$ cat config.mk
export PLATFORM = asap7
export DESIGN_NAME = imem_dmem_port_arbiter
export DESIGN_NICKNAME = d
export VERILOG_FILES = /design/src/rtl/femto_pkg.sv /design/src/rtl/arb_watchdog.sv /design/src/rtl/imem_dmem_port_arbiter.sv
export SDC_FILE = /design/constraint.sdc
export NUM_CORES = 1
export LEC_CHECK = 0
export BUFFER_PORTS_ARGS = -buffer_cell BUFx2_ASAP7_75t_R
export CAP_MARGIN = 20
export CORE_MARGIN = 1
export CORE_UTILIZATION = 47
export CORNER = WC
export CTS_CLUSTER_DIAMETER = 5
export CTS_CLUSTER_SIZE = 14
export DETAILED_ROUTE_END_ITERATION = 8
export PLACE_DENSITY_LB_ADDON = 0.08
export SETUP_SLACK_MARGIN = 5.0
export SLEW_MARGIN = 5
export SYNTH_ARGS = -nofsm -noshare
export SYNTH_HDL_FRONTEND = slang
export SYNTH_SLANG_ARGS = --single-unit
$ cat constraint.sdc
# times in ps, capacitances in fF
create_clock -name clk -period 490 [get_ports clk]
set_clock_uncertainty 5 [all_clocks]
set_input_delay 24.5 -clock clk [delete_from_list [all_inputs] [get_ports clk]]
set_output_delay 24.5 -clock clk [all_outputs]
set_load 3 [all_outputs]
$ cat src/rtl/femto_pkg.sv
// Shared definitions for the unified memory-port arbiter: default widths,
// arbiter state encoding and the fetch byte-enable pattern.
package femto_pkg;

    localparam int ADDR_W_DEF = 32;
    localparam int DATA_W_DEF = 32;

    // All lanes enabled; fetches always read a full word.
    localparam logic [DATA_W_DEF/8-1:0] BE_ALL = '1;

    // IDLE: port free. FETCH/DATA: transaction owned by IF/MEM.
    // DRAIN: a flushed fetch is still in flight and its result is discarded.
    typedef enum logic [1:0] {
        ST_IDLE  = 2'd0,
        ST_FETCH = 2'd1,
        ST_DATA  = 2'd2,
        ST_DRAIN = 2'd3
    } arb_state_t;

endpackage

$ cat src/rtl/arb_watchdog.sv
// Memory-latency watchdog: counts waiting cycles and flags the cycle in
// which the TIMEOUT-th consecutive wait occurs.
module arb_watchdog #(
    parameter int TIMEOUT = 64
) (
    input  logic clk,
    input  logic rst,
    input  logic clr,
    input  logic en,
    output logic expired
);

    localparam int CNT_W = $clog2(TIMEOUT + 1);
    localparam logic [CNT_W-1:0] LAST = CNT_W'(TIMEOUT - 1);

    logic [CNT_W-1:0] cnt;

    // Wait counter; clear has priority so a grant/completion restarts the count.
    always_ff @(posedge clk or negedge rst) begin
        if (!rst) begin
            cnt <= '0;
        end else if (clr) begin
            cnt <= '0;
        end else if (en) begin
            cnt <= cnt + CNT_W'(1);
        end
    end

    // cnt holds the number of earlier waits, so this is the TIMEOUT-th one.
    assign expired = en && (cnt == LAST);

endmodule

$ cat src/rtl/imem_dmem_port_arbiter.sv
// Arbiter sharing one memory port between instruction fetch and the data
// stage. One transaction at a time, registered mem_* bank, combinational
// completion strobes, pipeline stall outputs, fetch flush and a watchdog.
//
// Handshake: a requester raises *_req and holds it (with its address/data)
// until *_done is seen high; *_done is a single-cycle strobe in the cycle
// the memory returns mem_ready (or the watchdog expires), and *_rdata is
// only meaningful in that cycle. On the memory side mem_req stays high with
// stable mem_* fields until the first cycle mem_ready=1 completes it.
import femto_pkg::*;

module imem_dmem_port_arbiter #(
    parameter int ADDR_W  = ADDR_W_DEF,
    parameter int DATA_W  = DATA_W_DEF,
    parameter int TIMEOUT = 64
) (
    input  logic                clk,
    input  logic                rst,
    input  logic                if_req,
    input  logic [ADDR_W-1:0]   if_addr,
    output logic                if_done,
    output logic [DATA_W-1:0]   if_rdata,
    input  logic                flush,
    input  logic                dm_req,
    input  logic                dm_we,
    input  logic [DATA_W/8-1:0] dm_be,
    input  logic [ADDR_W-1:0]   dm_addr,
    input  logic [DATA_W-1:0]   dm_wdata,
    output logic                dm_done,
    output logic [DATA_W-1:0]   dm_rdata,
    output logic                mem_req,
    output logic                mem_we,
    output logic [DATA_W/8-1:0] mem_be,
    output logic [ADDR_W-1:0]   mem_addr,
    output logic [DATA_W-1:0]   mem_wdata,
    input  logic                mem_ready,
    input  logic [DATA_W-1:0]   mem_rdata,
    output logic                pipe_stall,
    output logic                if_stall,
    output logic                bus_err,
    output arb_state_t          dbg_state
);

    localparam int BE_W = DATA_W / 8;
    localparam logic [BE_W-1:0] BE_FETCH = '1;

    arb_state_t        state_q;
    arb_state_t        state_d;
    logic              grant_if;
    logic              grant_dm;
    logic              busy;
    logic              expired;
    logic [DATA_W-1:0] rdata_mux;

    assign busy      = (state_q != ST_IDLE);
    assign dbg_state = state_q;

    arb_watchdog #(
        .TIMEOUT (TIMEOUT)
    ) u_watchdog (
        .clk     (clk),
        .rst     (rst),
        .clr     (!busy || mem_ready),
        .en      (busy && !mem_ready),
        .expired (expired)
    );

    // State register.
    always_ff @(posedge clk or negedge rst) begin
        if (!rst) begin
            state_q <= ST_IDLE;
        end else begin
            state_q <= state_d;
        end
    end

    // Next state and grants; on completion the finishing requester is
    // skipped so IF and MEM alternate instead of one starving the other.
    always_comb begin
        state_d  = state_q;
        grant_if = 1'b0;
        grant_dm = 1'b0;
        case (state_q)
            ST_IDLE: begin
                if (dm_req) begin
                    state_d  = ST_DATA;
                    grant_dm = 1'b1;
                end else if (if_req && !flush) begin
                    state_d  = ST_FETCH;
                    grant_if = 1'b1;
                end
            end
            ST_FETCH: begin
                if (expired) begin
                    state_d = ST_IDLE;
                end else if (mem_ready) begin
                    if (!flush && dm_req) begin
                        state_d  = ST_DATA;
                        grant_dm = 1'b1;
                    end else begin
                        state_d = ST_IDLE;
                    end
                end else if (flush) begin
                    state_d = ST_DRAIN;
                end
            end
            ST_DATA: begin
                if (expired) begin
                    state_d = ST_IDLE;
                end else if (mem_ready) begin
                    if (if_req && !flush) begin
                        state_d  = ST_FETCH;
                        grant_if = 1'b1;
                    end else begin
                        state_d = ST_IDLE;
                    end
                end
            end
            ST_DRAIN: begin
                if (expired || mem_ready) begin
                    state_d = ST_IDLE;
                end
            end
            default: state_d = ST_IDLE;
        endcase
    end

    // Completion strobes; a watchdog abort returns zero data to the owner.
    always_comb begin
        if_done   = 1'b0;
        dm_done   = 1'b0;
        rdata_mux = expired ? '0 : mem_rdata;
        case (state_q)
            ST_FETCH: if_done = (mem_ready || expired) && !flush;
            ST_DATA:  dm_done = mem_ready || expired;
            default:  ;
        endcase
    end

    assign if_rdata   = rdata_mux;
    assign dm_rdata   = rdata_mux;
    assign pipe_stall = dm_req && !dm_done;
    assign if_stall   = pipe_stall || (if_req && !if_done);

    // Registered memory-port bank; fields only change on a grant.
    always_ff @(posedge clk or negedge rst) begin
        if (!rst) begin
            mem_req   <= 1'b0;
            mem_we    <= 1'b0;
            mem_be    <= '0;
            mem_addr  <= '0;
            mem_wdata <= '0;
        end else begin
            mem_req <= (state_d != ST_IDLE);
            if (grant_dm) begin
                mem_we    <= dm_we;
                mem_be    <= dm_be;
                mem_addr  <= dm_addr;
                mem_wdata <= dm_wdata;
            end else if (grant_if) begin
                mem_we    <= 1'b0;
                mem_be    <= BE_FETCH;
                mem_addr  <= if_addr;
                mem_wdata <= '0;
            end
        end
    end

    // Sticky bus error, cleared only by reset.
    always_ff @(posedge clk or negedge rst) begin
        if (!rst) begin
            bus_err <= 1'b0;
        end else if (expired) begin
            bus_err <= 1'b1;
        end
    end

endmodule

==> results of run 1 <==
## state kept, by name (all words and copies together), names as in the netlist
register / count
mem_addr: 32
mem_wdata: 32
u_watchdog.cnt: 7
mem_be: 4
dbg_state: 2
bus_err: 1
mem_req: 1
mem_we: 1
## how the worst min path moves through the flow
stage	endpoint	start	cells after the start	slack, ps
floorplan	bus_err	rst	0	-9
global placement	mem_be[0]	dm_be[0]	3	52
detailed placement	mem_be[1]	dm_be[1]	3	52
CTS	mem_addr[25]	dm_addr[25]	2	-42
global route	mem_wdata[26]	dm_wdata[26]	4	0.1
finish	u_watchdog.cnt[6]	mem_ready	4	5
## area by class of cell
type	count	area [sq um]	share of cell area, %
inverters	82	3.587	3.571
repair buffers	483	35.91	35.75
well taps	86	2.508	2.497
tie cells	80	3.499	3.484
multi-input cells	209	23.02	22.92
clock inverters	2	0.1750	0.1742
flip-flops and latches	80	30.33	30.19
clock buffers	13	1.414	1.408
## placed cells by master (no fill, tap or decap), types with 2 or more instances in the layout
master / Yosys / layout
NAND2x1: 7 / 7
BUFx5: 0 / 3
BUFx2: 90 / 471
AND3x1: 4 / 4
DFFASRHQNx1: 80 / 80
TIEHIx1: 1 / 80
OA22x2: 31 / 31
AOI22x1: 5 / 5
AOI21x1: 4 / 4
BUFx3: 10 / 5
AND2x2: 37 / 37
BUFx6f: 0 / 5
OR3x1: 3 / 3
AO32x1: 65 / 65
OR2x2: 5 / 5
NOR2x1: 32 / 32
BUFx4: 0 / 9
BUFx8: 0 / 2
OA21x2: 4 / 4
AO21x1: 4 / 3
INVx1: 82 / 82
## logic make-up (layout without fill, tap and decap cells)
group                  Yosys count  in the layout  share of synthesized area (%)
buffers and inverters          185            580                          18.12
AO/OA/AOI/OAI                  116            116                          22.23
AND/OR/NAND/NOR                 92             92                          12.82
flip-flops                      80             80                          46.52
other                            1             80                        0.06710
XOR/XNOR                         1              1                         0.2460
## worst max-delay path: cells and delay by family (launching register included)
family        cells  cell delay (ps)
simple gates      3              197
flops             1               98
buf+inv           2               89
## layer usage
metal | global-route usage (%) | wire [microns] | vias to the layer above
M1 | - | - | 2401
M2 | 23.39 | 552 | 3166
M3 | 23.77 | 893 | 613
M4 | 5.986 | 276 | 164
M5 | 5.880 | 144 | 0
M6 | 0 | 0 | 0
M7 | 0 | 0 | -
## power by group through the flow
stage | Clock, mW | Combinational [mW] | Sequential, mW
floorplan | 0 | 0.238 | 0.243
global route | 0.0974 | 0.374 | 0.246
global placement | 0 | 0.309 | 0.247
finish | 0.0909 | 0.358 | 0.243
detailed placement | 0 | 0.311 | 0.247
CTS | 0.0931 | 0.353 | 0.243
## repair_timing
| action | 4_1_cts | 5_1_grt |
|---|---|---|
| setup buffers | 6 | 1 |
| hold buffers | 172 | 7 |
| hold endpoints to repair | 115 | 10 |
| pin swaps | 0 | 1 |
| endpoints found under the setup margin | 68 | 68 |
==> reports/qor.yml, run 1 <==
yosys:
  syn_area_sq_um: 65.19
  yosysTopAreaCell: "DFFASRHQNx1"
  synth.most_common_cell: "BUFx2"
  synth_cell_type_count: 26
  synthCells: 475
  yosys_warnings: 1
  syn_avg_cell_area_sq_um: 0.1372
  synthFlopType: "DFFASRHQNx1"
  ys_seq_elements: 80
  ys_seq_area_share_pct: 46.52
  synthArstFlopShare_pct: 100.0
  netlist_top_cells_area: "DFFASRHQNx1 47%, AO32x1 12%, BUFx2 10%"
  synth_top_area_share_pct: 46.52
  ys_top_cells_by_count: "90 x BUFx2, 82 x INVx1, 80 x DFFASRHQNx1"
pwr:
  seqPwrFrac_pct: 35.1
  combPwrFrac_pct: 51.8
  power_mw: 0.6914
  power.internal_mw: 0.4318
  powerDensity_nw_per_um2: 6883
  pwr-share-clk_pct: 13.1
  switching_power_mw: 0.2587
  sw_frac_of_total_pct: 37.41
  max-vdd-ir-drop_v: 0.002957
  power_leakage_nw: 973.8
worst_setup_path:
  path_cells: "OR5x1 -> OR4x1 -> BUFx10 -> AND2x2 -> BUFx2"
  timing.rr.end: "mem_addr[26]"
  critical_path_class: "reg -> out"
  arrival_ps: 484
  r2r-start: "dbg_state[1]"
  slowest_delay_ps: 98
  worst-r2r-setup-slack_ps: 28
  crit_end: "dm_rdata[8]"
  end_kind: "output port"
  timing.reg2reg.worst_path_depth: 7
  worstPathRequired_ps: 461
  slowest_stage: "DFFASRHQNx1"
  setup.worst_path.start: "u_watchdog.cnt[0]"
  start_kind: "flop"
  path_max_fanout: 37
final_layout:
  fin_util_pct: 73.83
  diodes: 0
  finish.instance_area_sq_um: 100.4
  finalNonFillerCells: 1035
  num-fill-cells: 703
  areaGrowthSynthToFinish_pct: 54.08
  drive_above_1_share_pct: 61.01
  num-nets-final: 1084
timing:
  drv_slew: 0
  fin_setup_tns_ps: -1386
  setup_viol: 67
  period_share_pct: 104.8
  fmax_mhz: 1947
  worst_pin_slew_ps: 161.8
  timing.hold.ws_ps: 5.397
  worst_slack_ps: -23.61
  min_period_ps: 513.6
  hold_viol: 0
  rsz0062_at_grt: "true"
  maxSlewHeadroom_pct: 49.44
global_route:
  grt_pass1_vias: 6240
  grtUsageTotal_pct: 11.97
  overflow: 0
  grt_pass1_wl_microns: 2966
  grt_max_degree: 43
floorplan:
  initial_core_util_pct: 47.92
  io-pin-count: 280
  fp.dieH_microns: 13.78
  die_w_microns: 13.78
  num_rows: 43
  core-area_sq_um: 136.0
  fp.dieArea_sq_um: 189.8
status:
  status: "finished with violations"
  violations: "setup timing"
min_path:
  hold_class: "in -> reg"
route:
  wirelength_microns: 1866
  vias: 6344
  first_iter_violations: 200
  viasPerCell: 6.129
  drc: 0
  final_antenna_net_count: 0
  firstDrtPassIters: 4
  routedWlPerCell_microns: 1.803
place:
  placedCellCount: 834
  place_area_sq_um: 85.05
  gp_congestion: 0.5984
  place_ws_ps: 53.62
  place_hpwl_microns: 1315
  io_buffers: 279
clock_tree:
  cts.path.max_buffers: 2
  clk_pin_slew_ps: 35
  cts-buffers-inserted: 9
  h-tree-depth: 3
  cts_tree: "built"
  clock-root-buffer: "BUFx4"
  clock_latency_ps: 92
  clkSinkCount: 80
job:
  cap_viol_max_count: 0
Note: power is estimated with default switching activity, not from simulation.
==> run 2, diff against run 1 <==
--- a/config.mk
+++ b/config.mk
@@ -8,14 +8,16 @@
 export BUFFER_PORTS_ARGS = -buffer_cell BUFx2_ASAP7_75t_R
 export CAP_MARGIN = 20
 export CORE_MARGIN = 1
-export CORE_UTILIZATION = 47
+export CORE_UTILIZATION = 50
 export CORNER = WC
 export CTS_CLUSTER_DIAMETER = 5
 export CTS_CLUSTER_SIZE = 14
 export DETAILED_ROUTE_END_ITERATION = 8
 export PLACE_DENSITY_LB_ADDON = 0.08
-export SETUP_SLACK_MARGIN = 5.0
+export SETUP_SLACK_MARGIN = 30.0
 export SLEW_MARGIN = 5
 export SYNTH_ARGS = -nofsm -noshare
 export SYNTH_HDL_FRONTEND = slang
+export SYNTH_HIERARCHICAL = 1
+export SYNTH_MINIMUM_KEEP_SIZE = 0
 export SYNTH_SLANG_ARGS = --single-unit
==> reports/qor.yml, run 2 <==
status:
  status: "finished with violations"
  violations: "setup timing"
min_path:
  hold_class: "in -> reg"
  min_to: "mem_addr[11]"
  hp-start: "if_addr[11]"
  whs_path_depth: 3
place:
  placedCellCount: 982
  gp_congestion: 0.6055
  place_hpwl_microns: 1703
  place_area_sq_um: 106.7
  io_buffers: 279
global_route:
  grtUsageTotal_pct: 12.77
  grt_pass1_wl_microns: 3673
  overflow: 0
  grt_max_degree: 59
  grt_pass1_vias: 7381
timing:
  hold_viol: 0
  period_share_pct: 110.2
  fmax_mhz: 1852
  timing.hold.ws_ps: 5.864
  worst_slack_ps: -49.97
  drv_slew: 0
  maxSlewHeadroom_pct: 43.98
  min_period_ps: 540.0
  rsz0062_at_grt: "true"
  worst_pin_slew_ps: 179.3
  setup_viol: 138
worst_setup_path:
  path_cells: "OR4x1 -> INVx1 -> AND5x2 -> BUFx3 -> INVx3 -> BUFx12f -> AND2x2 -> BUFx2"
  worstPathRequired_ps: 461
  worst-r2r-setup-slack_ps: -34
  slowest_stage: "DFFASRHQNx1"
  r2r-start: "u_watchdog/cnt[5]"
  timing.reg2reg.worst_path_depth: 9
  end_kind: "output port"
  start_kind: "flop"
  arrival_ps: 510
  slowest_delay_ps: 100
  timing.rr.end: "mem_wdata[18]"
  path_max_fanout: 33
  critical_path_class: "reg -> out"
final_layout:
  num-nets-final: 1180
  layout_common_cells: "422 x BUFx2, 81 x INVx1, 80 x DFFASRHQNx1, 80 x TIEHIx1, 39 x OR3x1"
  finalNonFillerCells: 1140
  final_common_cell: "BUFx2"
  areaGrowthSynthToFinish_pct: 46.74
  reg.largest.list: "mem_addr: 32 flops, mem_wdata: 32 flops, u_watchdog/cnt: 7 flops"
  drive_above_1_share_pct: 61.19
  diodes: 0
  fin_util_pct: 74.75
  finish.instance_area_sq_um: 121.4
yosys:
  synthArstFlopShare_pct: 100.0
  netlist_top_cells_area: "DFFASRHQNx1 37%, AO31x2 10%, OA31x2 9.5%"
  synthCells: 576
  synth_top_area_share_pct: 36.66
  ys_seq_elements: 80
  syn_area_sq_um: 82.73
  synth.most_common_cell: "INVx1"
  ys_seq_area_share_pct: 36.66
  ys_top_cells_by_count: "83 x INVx1, 80 x DFFASRHQNx1, 65 x BUFx2"
  synthFlopType: "DFFASRHQNx1"
  yosysTopAreaCell: "DFFASRHQNx1"
  synth_cell_type_count: 34
  syn_avg_cell_area_sq_um: 0.1436
  yosys_warnings: 33
job:
  cap_viol_max_count: 0
route:
  viasPerCell: 6.746
  wl_m3_microns: 1179
  drc: 0
  top_layer: "M5"
  wl_m4_microns: 257
  m2Wirelength_microns: 785
  first_iter_violations: 187
  vias: 7691
  routedWlPerCell_microns: 2.082
  final_antenna_net_count: 0
  wirelength_microns: 2373
  firstDrtPassIters: 4
floorplan:
  die_w_microns: 14.86
  num_rows: 47
  fp.dieArea_sq_um: 220.9
  fp.dieH_microns: 14.86
  io-pin-count: 280
  core-area_sq_um: 162.4
  initial_core_util_pct: 50.94
clock_tree:
  h-tree-depth: 3
  clock_latency_ps: 96
  clk_pin_slew_ps: 38
  clkSinkCount: 80
  cts_tree: "built"
  cts.path.max_buffers: 2
  clock-root-buffer: "BUFx4"
  cts-buffers-inserted: 9
pwr:
  power_leakage_nw: 1277
  max-vdd-ir-drop_v: 0.002211
  powerDensity_nw_per_um2: 5904
run 2: cell types whose count changed after synthesis, moves of 30 or more:
| cell | delta |
|---|---|
| OR3x1 | +36 |
| AO31x2 | +36 |
| OA211x2 | +31 |
| OAI22x1 | +31 |
| AO32x1 | -64 |
| OA31x2 | +36 |
| OA22x2 | -30 |
| AND3x1 | +35 |
| AO21x1 | +33 |
run 2: logic make-up after synthesis:
logic type	Yosys count	synth area share (%)
AO/OA/AOI/OAI	179	34.53
buffers and inverters	172	12.87
AND/OR/NAND/NOR	142	15.65
flip-flops	80	36.66
other	2	0.1057
XOR/XNOR	1	0.1939
run 2: power by group:
part / internal (mW) / switching (mW)
clock: 0.0449 / 0.0560
combinational: 0.185 / 0.201
sequential: 0.200 / 0.0289
total: 0.430 / 0.286
run 2: through the flow:
step	setup WS, ps	power, mW	TNS, ps
floorplan	-61.92	0.4965	-3219
global placement	10.08	0.5905	0
detailed placement	1.398	0.5952	0
CTS	-42.29	0.7100	-2845
global route	-68.59	0.7397	-6410
finish	-49.97	0.7167	-4266
run 2: timing repair:
| action | in CTS | in global routing |
|---|---|---|
| hold buffers | 109 | 22 |
| setup buffers | 8 | 1 |
| pin swaps | 6 | 16 |
| cloned | 0 | 2 |
| endpoints found under the hold margin | 116 | 22 |
| setup endpoints to repair | 138 | 141 |
run 2: area by class of cell:
type / count / area, sq um
Fill cell: 788 / 41.01
Multi-Input combinational cell: 322 / 42.97
Inverter: 87 / 3.922
Tap cell: 94 / 2.741
Tie cell: 80 / 3.499
Clock inverter: 4 / 0.6124
Clock buffer: 12 / 1.400
Sequential cell: 80 / 30.33
Timing Repair Buffer: 461 / 35.93
run 2: worst max path at each step:
stage / slack (ps) / startpoint / end
floorplan: -62 / dbg_state[0] / mem_wdata[25]
global placement: 10 / u_watchdog/cnt[5] / mem_addr[15]
detailed placement: 1 / u_watchdog/cnt[5] / mem_addr[6]
CTS: -42 / u_watchdog/cnt[2] / if_stall
global route: -69 / u_watchdog/cnt[5] / dm_rdata[19]
finish: -50 / u_watchdog/cnt[5] / dm_rdata[19]
run 2: critical path: cells and delay by family (launching register included):
kind | cells | cell delay (ps)
AND/OR/NAND/NOR | 3 | 164
flip-flops | 1 | 100
buffers and inverters | 5 | 139
run 2: per-layer routing:
metal,GRT usage (%),vias up
M4,4.565,160
M3,26.15,647
M5,5.540,0
M2,26.20,4059
M1,-,2825
M7,0,-
M6,0,0
==> run 3, diff against run 2 <==
==> constraint.sdc (replaced) <==
# times in ps, capacitances in fF
create_clock -name clk -period 490 [get_ports clk]
set_clock_uncertainty 5 [all_clocks]
set_input_delay 24.5 -clock clk [delete_from_list [all_inputs] [get_ports clk]]
set_output_delay 24.5 -clock clk [all_outputs]
set_load 0.5 [all_outputs]
==> reports/qor.yml, run 3 (synthesis results as in run 2) <==
place:
  place_hpwl_microns: 1752
  gp_congestion: 0.5793
  placedCellCount: 977
  io_buffers: 279
floorplan:
  fp.dieH_microns: 14.86
  num_rows: 47
  core-area_sq_um: 162.4
  initial_core_util_pct: 50.94
  die_w_microns: 14.86
  io-pin-count: 280
  fp.dieArea_sq_um: 220.9
global_route:
  grtUsageTotal_pct: 13.03
  grt_max_degree: 46
  overflow: 0
  grt_pass1_vias: 7243
  grt_pass1_wl_microns: 3722
route:
  routedWlPerCell_microns: 2.149
  final_antenna_net_count: 0
  vias: 7702
  wirelength_microns: 2443
  first_iter_violations: 142
  viasPerCell: 6.774
  drc: 0
  firstDrtPassIters: 4
final_layout:
  areaGrowthSynthToFinish_pct: 46.90
  reg.largest.list: "mem_addr: 32 flops, mem_wdata: 32 flops, u_watchdog/cnt: 7 flops"
  layout_common_cells: "420 x BUFx2, 82 x INVx1, 80 x DFFASRHQNx1, 80 x TIEHIx1, 39 x OR3x1"
  drive_above_1_share_pct: 60.98
  num-nets-final: 1177
  finalNonFillerCells: 1137
  final_common_cell: "BUFx2"
  fin_util_pct: 74.83
  diodes: 0
  num-fill-cells: 791
timing:
  period_share_pct: 109.4
  rsz0062_at_grt: "true"
  fmax_mhz: 1865
  fin_setup_tns_ps: -3987
  min_period_ps: 536.2
  worst_slack_ps: -46.18
  drv_slew: 0
  hold_viol: 0
  worst_pin_slew_ps: 212.1
  setup_viol: 125
  maxSlewHeadroom_pct: 33.73
worst_setup_path:
  end_kind: "output port"
  start_kind: "flop"
  critical_path_class: "reg -> out"
  path_cells: "OR4x1 -> INVx1 -> AND5x2 -> BUFx3 -> INVx3 -> BUFx12f -> AND2x4 -> BUFx2"
  worstPathRequired_ps: 461
  path_max_fanout: 33
  slowest_delay_ps: 98
  slowest_stage: "DFFASRHQNx1"
  cpLargestDelayFamily: "simple AND/OR/NAND/NOR gates"
  arrival_ps: 507
  crit_buf_inv: 5
pwr:
  powerDensity_nw_per_um2: 5438
  power_leakage_nw: 1293
  max-vdd-ir-drop_v: 0.001734
clock_tree:
  cts.path.max_buffers: 2
  cts-buffers-inserted: 9
  clock-root-buffer: "BUFx4"
  clock_latency_ps: 95
  clkSinkCount: 80
  clk_pin_slew_ps: 39
  h-tree-depth: 3
  cts_tree: "built"
min_path:
  hold_class: "in -> reg"
job:
  cap_viol_max_count: 0
status:
  violations: "setup timing"
  status: "finished with violations"
## run 3: layout make-up
class	count	area (sq um)	area share [%]
tap	94	2.741	2.256
inverter	87	3.907	3.215
timing repair buffer	458	35.55	29.25
multi-input combinational	322	43.75	36.00
clock buffer	11	1.268	1.044
tie	80	3.499	2.879
sequential	80	30.33	24.96
clock inverter	5	0.4811	0.3959
## run 3: metal layers
layer	wire length, microns	up-vias	track usage (%)
M1	-	2819	-
M2	802	4118	27.52
M6	0	0	0
M7	0	-	0
M5	138	0	5.283
M3	1198	633	26.63
M4	303	132	4.283
## run 3: final timing paths
path / from / endpoint / slack [ps] / cells past startpoint
worst max-delay path: u_watchdog/cnt[5] / dm_rdata[7] / -46 / 8
max in group asynchronous: rst / u_watchdog/cnt[2] / 409 / 5
min in group asynchronous: rst / mem_wdata[20] / 19 / 5
worst max register to register: u_watchdog/cnt[5] / mem_addr[23] / -35 / 10
worst min-delay path: if_addr[24] / mem_addr[24] / 7 / 3
worst min register to register: bus_err / bus_err / 83 / 1
## run 3: through the flow
step	hold WS (ps)	total power, mW	setup WS (ps)	cell area (sq um)
4_1_cts	0.6166	0.6565	-44.61	119.6
2_1_floorplan	-8.748	0.4431	-57.05	86.62
5_1_grt	0.04666	0.6835	-63.82	121.5
6_report	7.081	0.6608	-46.18	121.5
3_5_place_dp	65.32	0.5379	-9.905	106.0
3_3_place_gp	65.26	0.5333	-4.197	106.0
## run 3: worst register-to-register path: stages (launching register included)
cell	delay, ps
DFFASRHQNx1	98
OR4x1	70
INVx1	22
AND5x2	51
BUFx3	32
BUFx2	32
OA31x2	55
BUFx3	36
BUFx4f	29
OR3x1	27
OA31x2	40
## run 3: power by group
group	internal [mW]	switching [mW]	total, mW
clock network	0.0415	0.0563	0.0977
registers	0.200	0.0291	0.229
logic	0.184	0.149	0.334
## run 3: what timing repair did
action,in CTS,in global routing
setup buffers,9,5
pin swaps,19,11
endpoints found under the hold margin,115,16
gates cloned,4,1
hold buffers,109,16
setup endpoints to repair,139,139
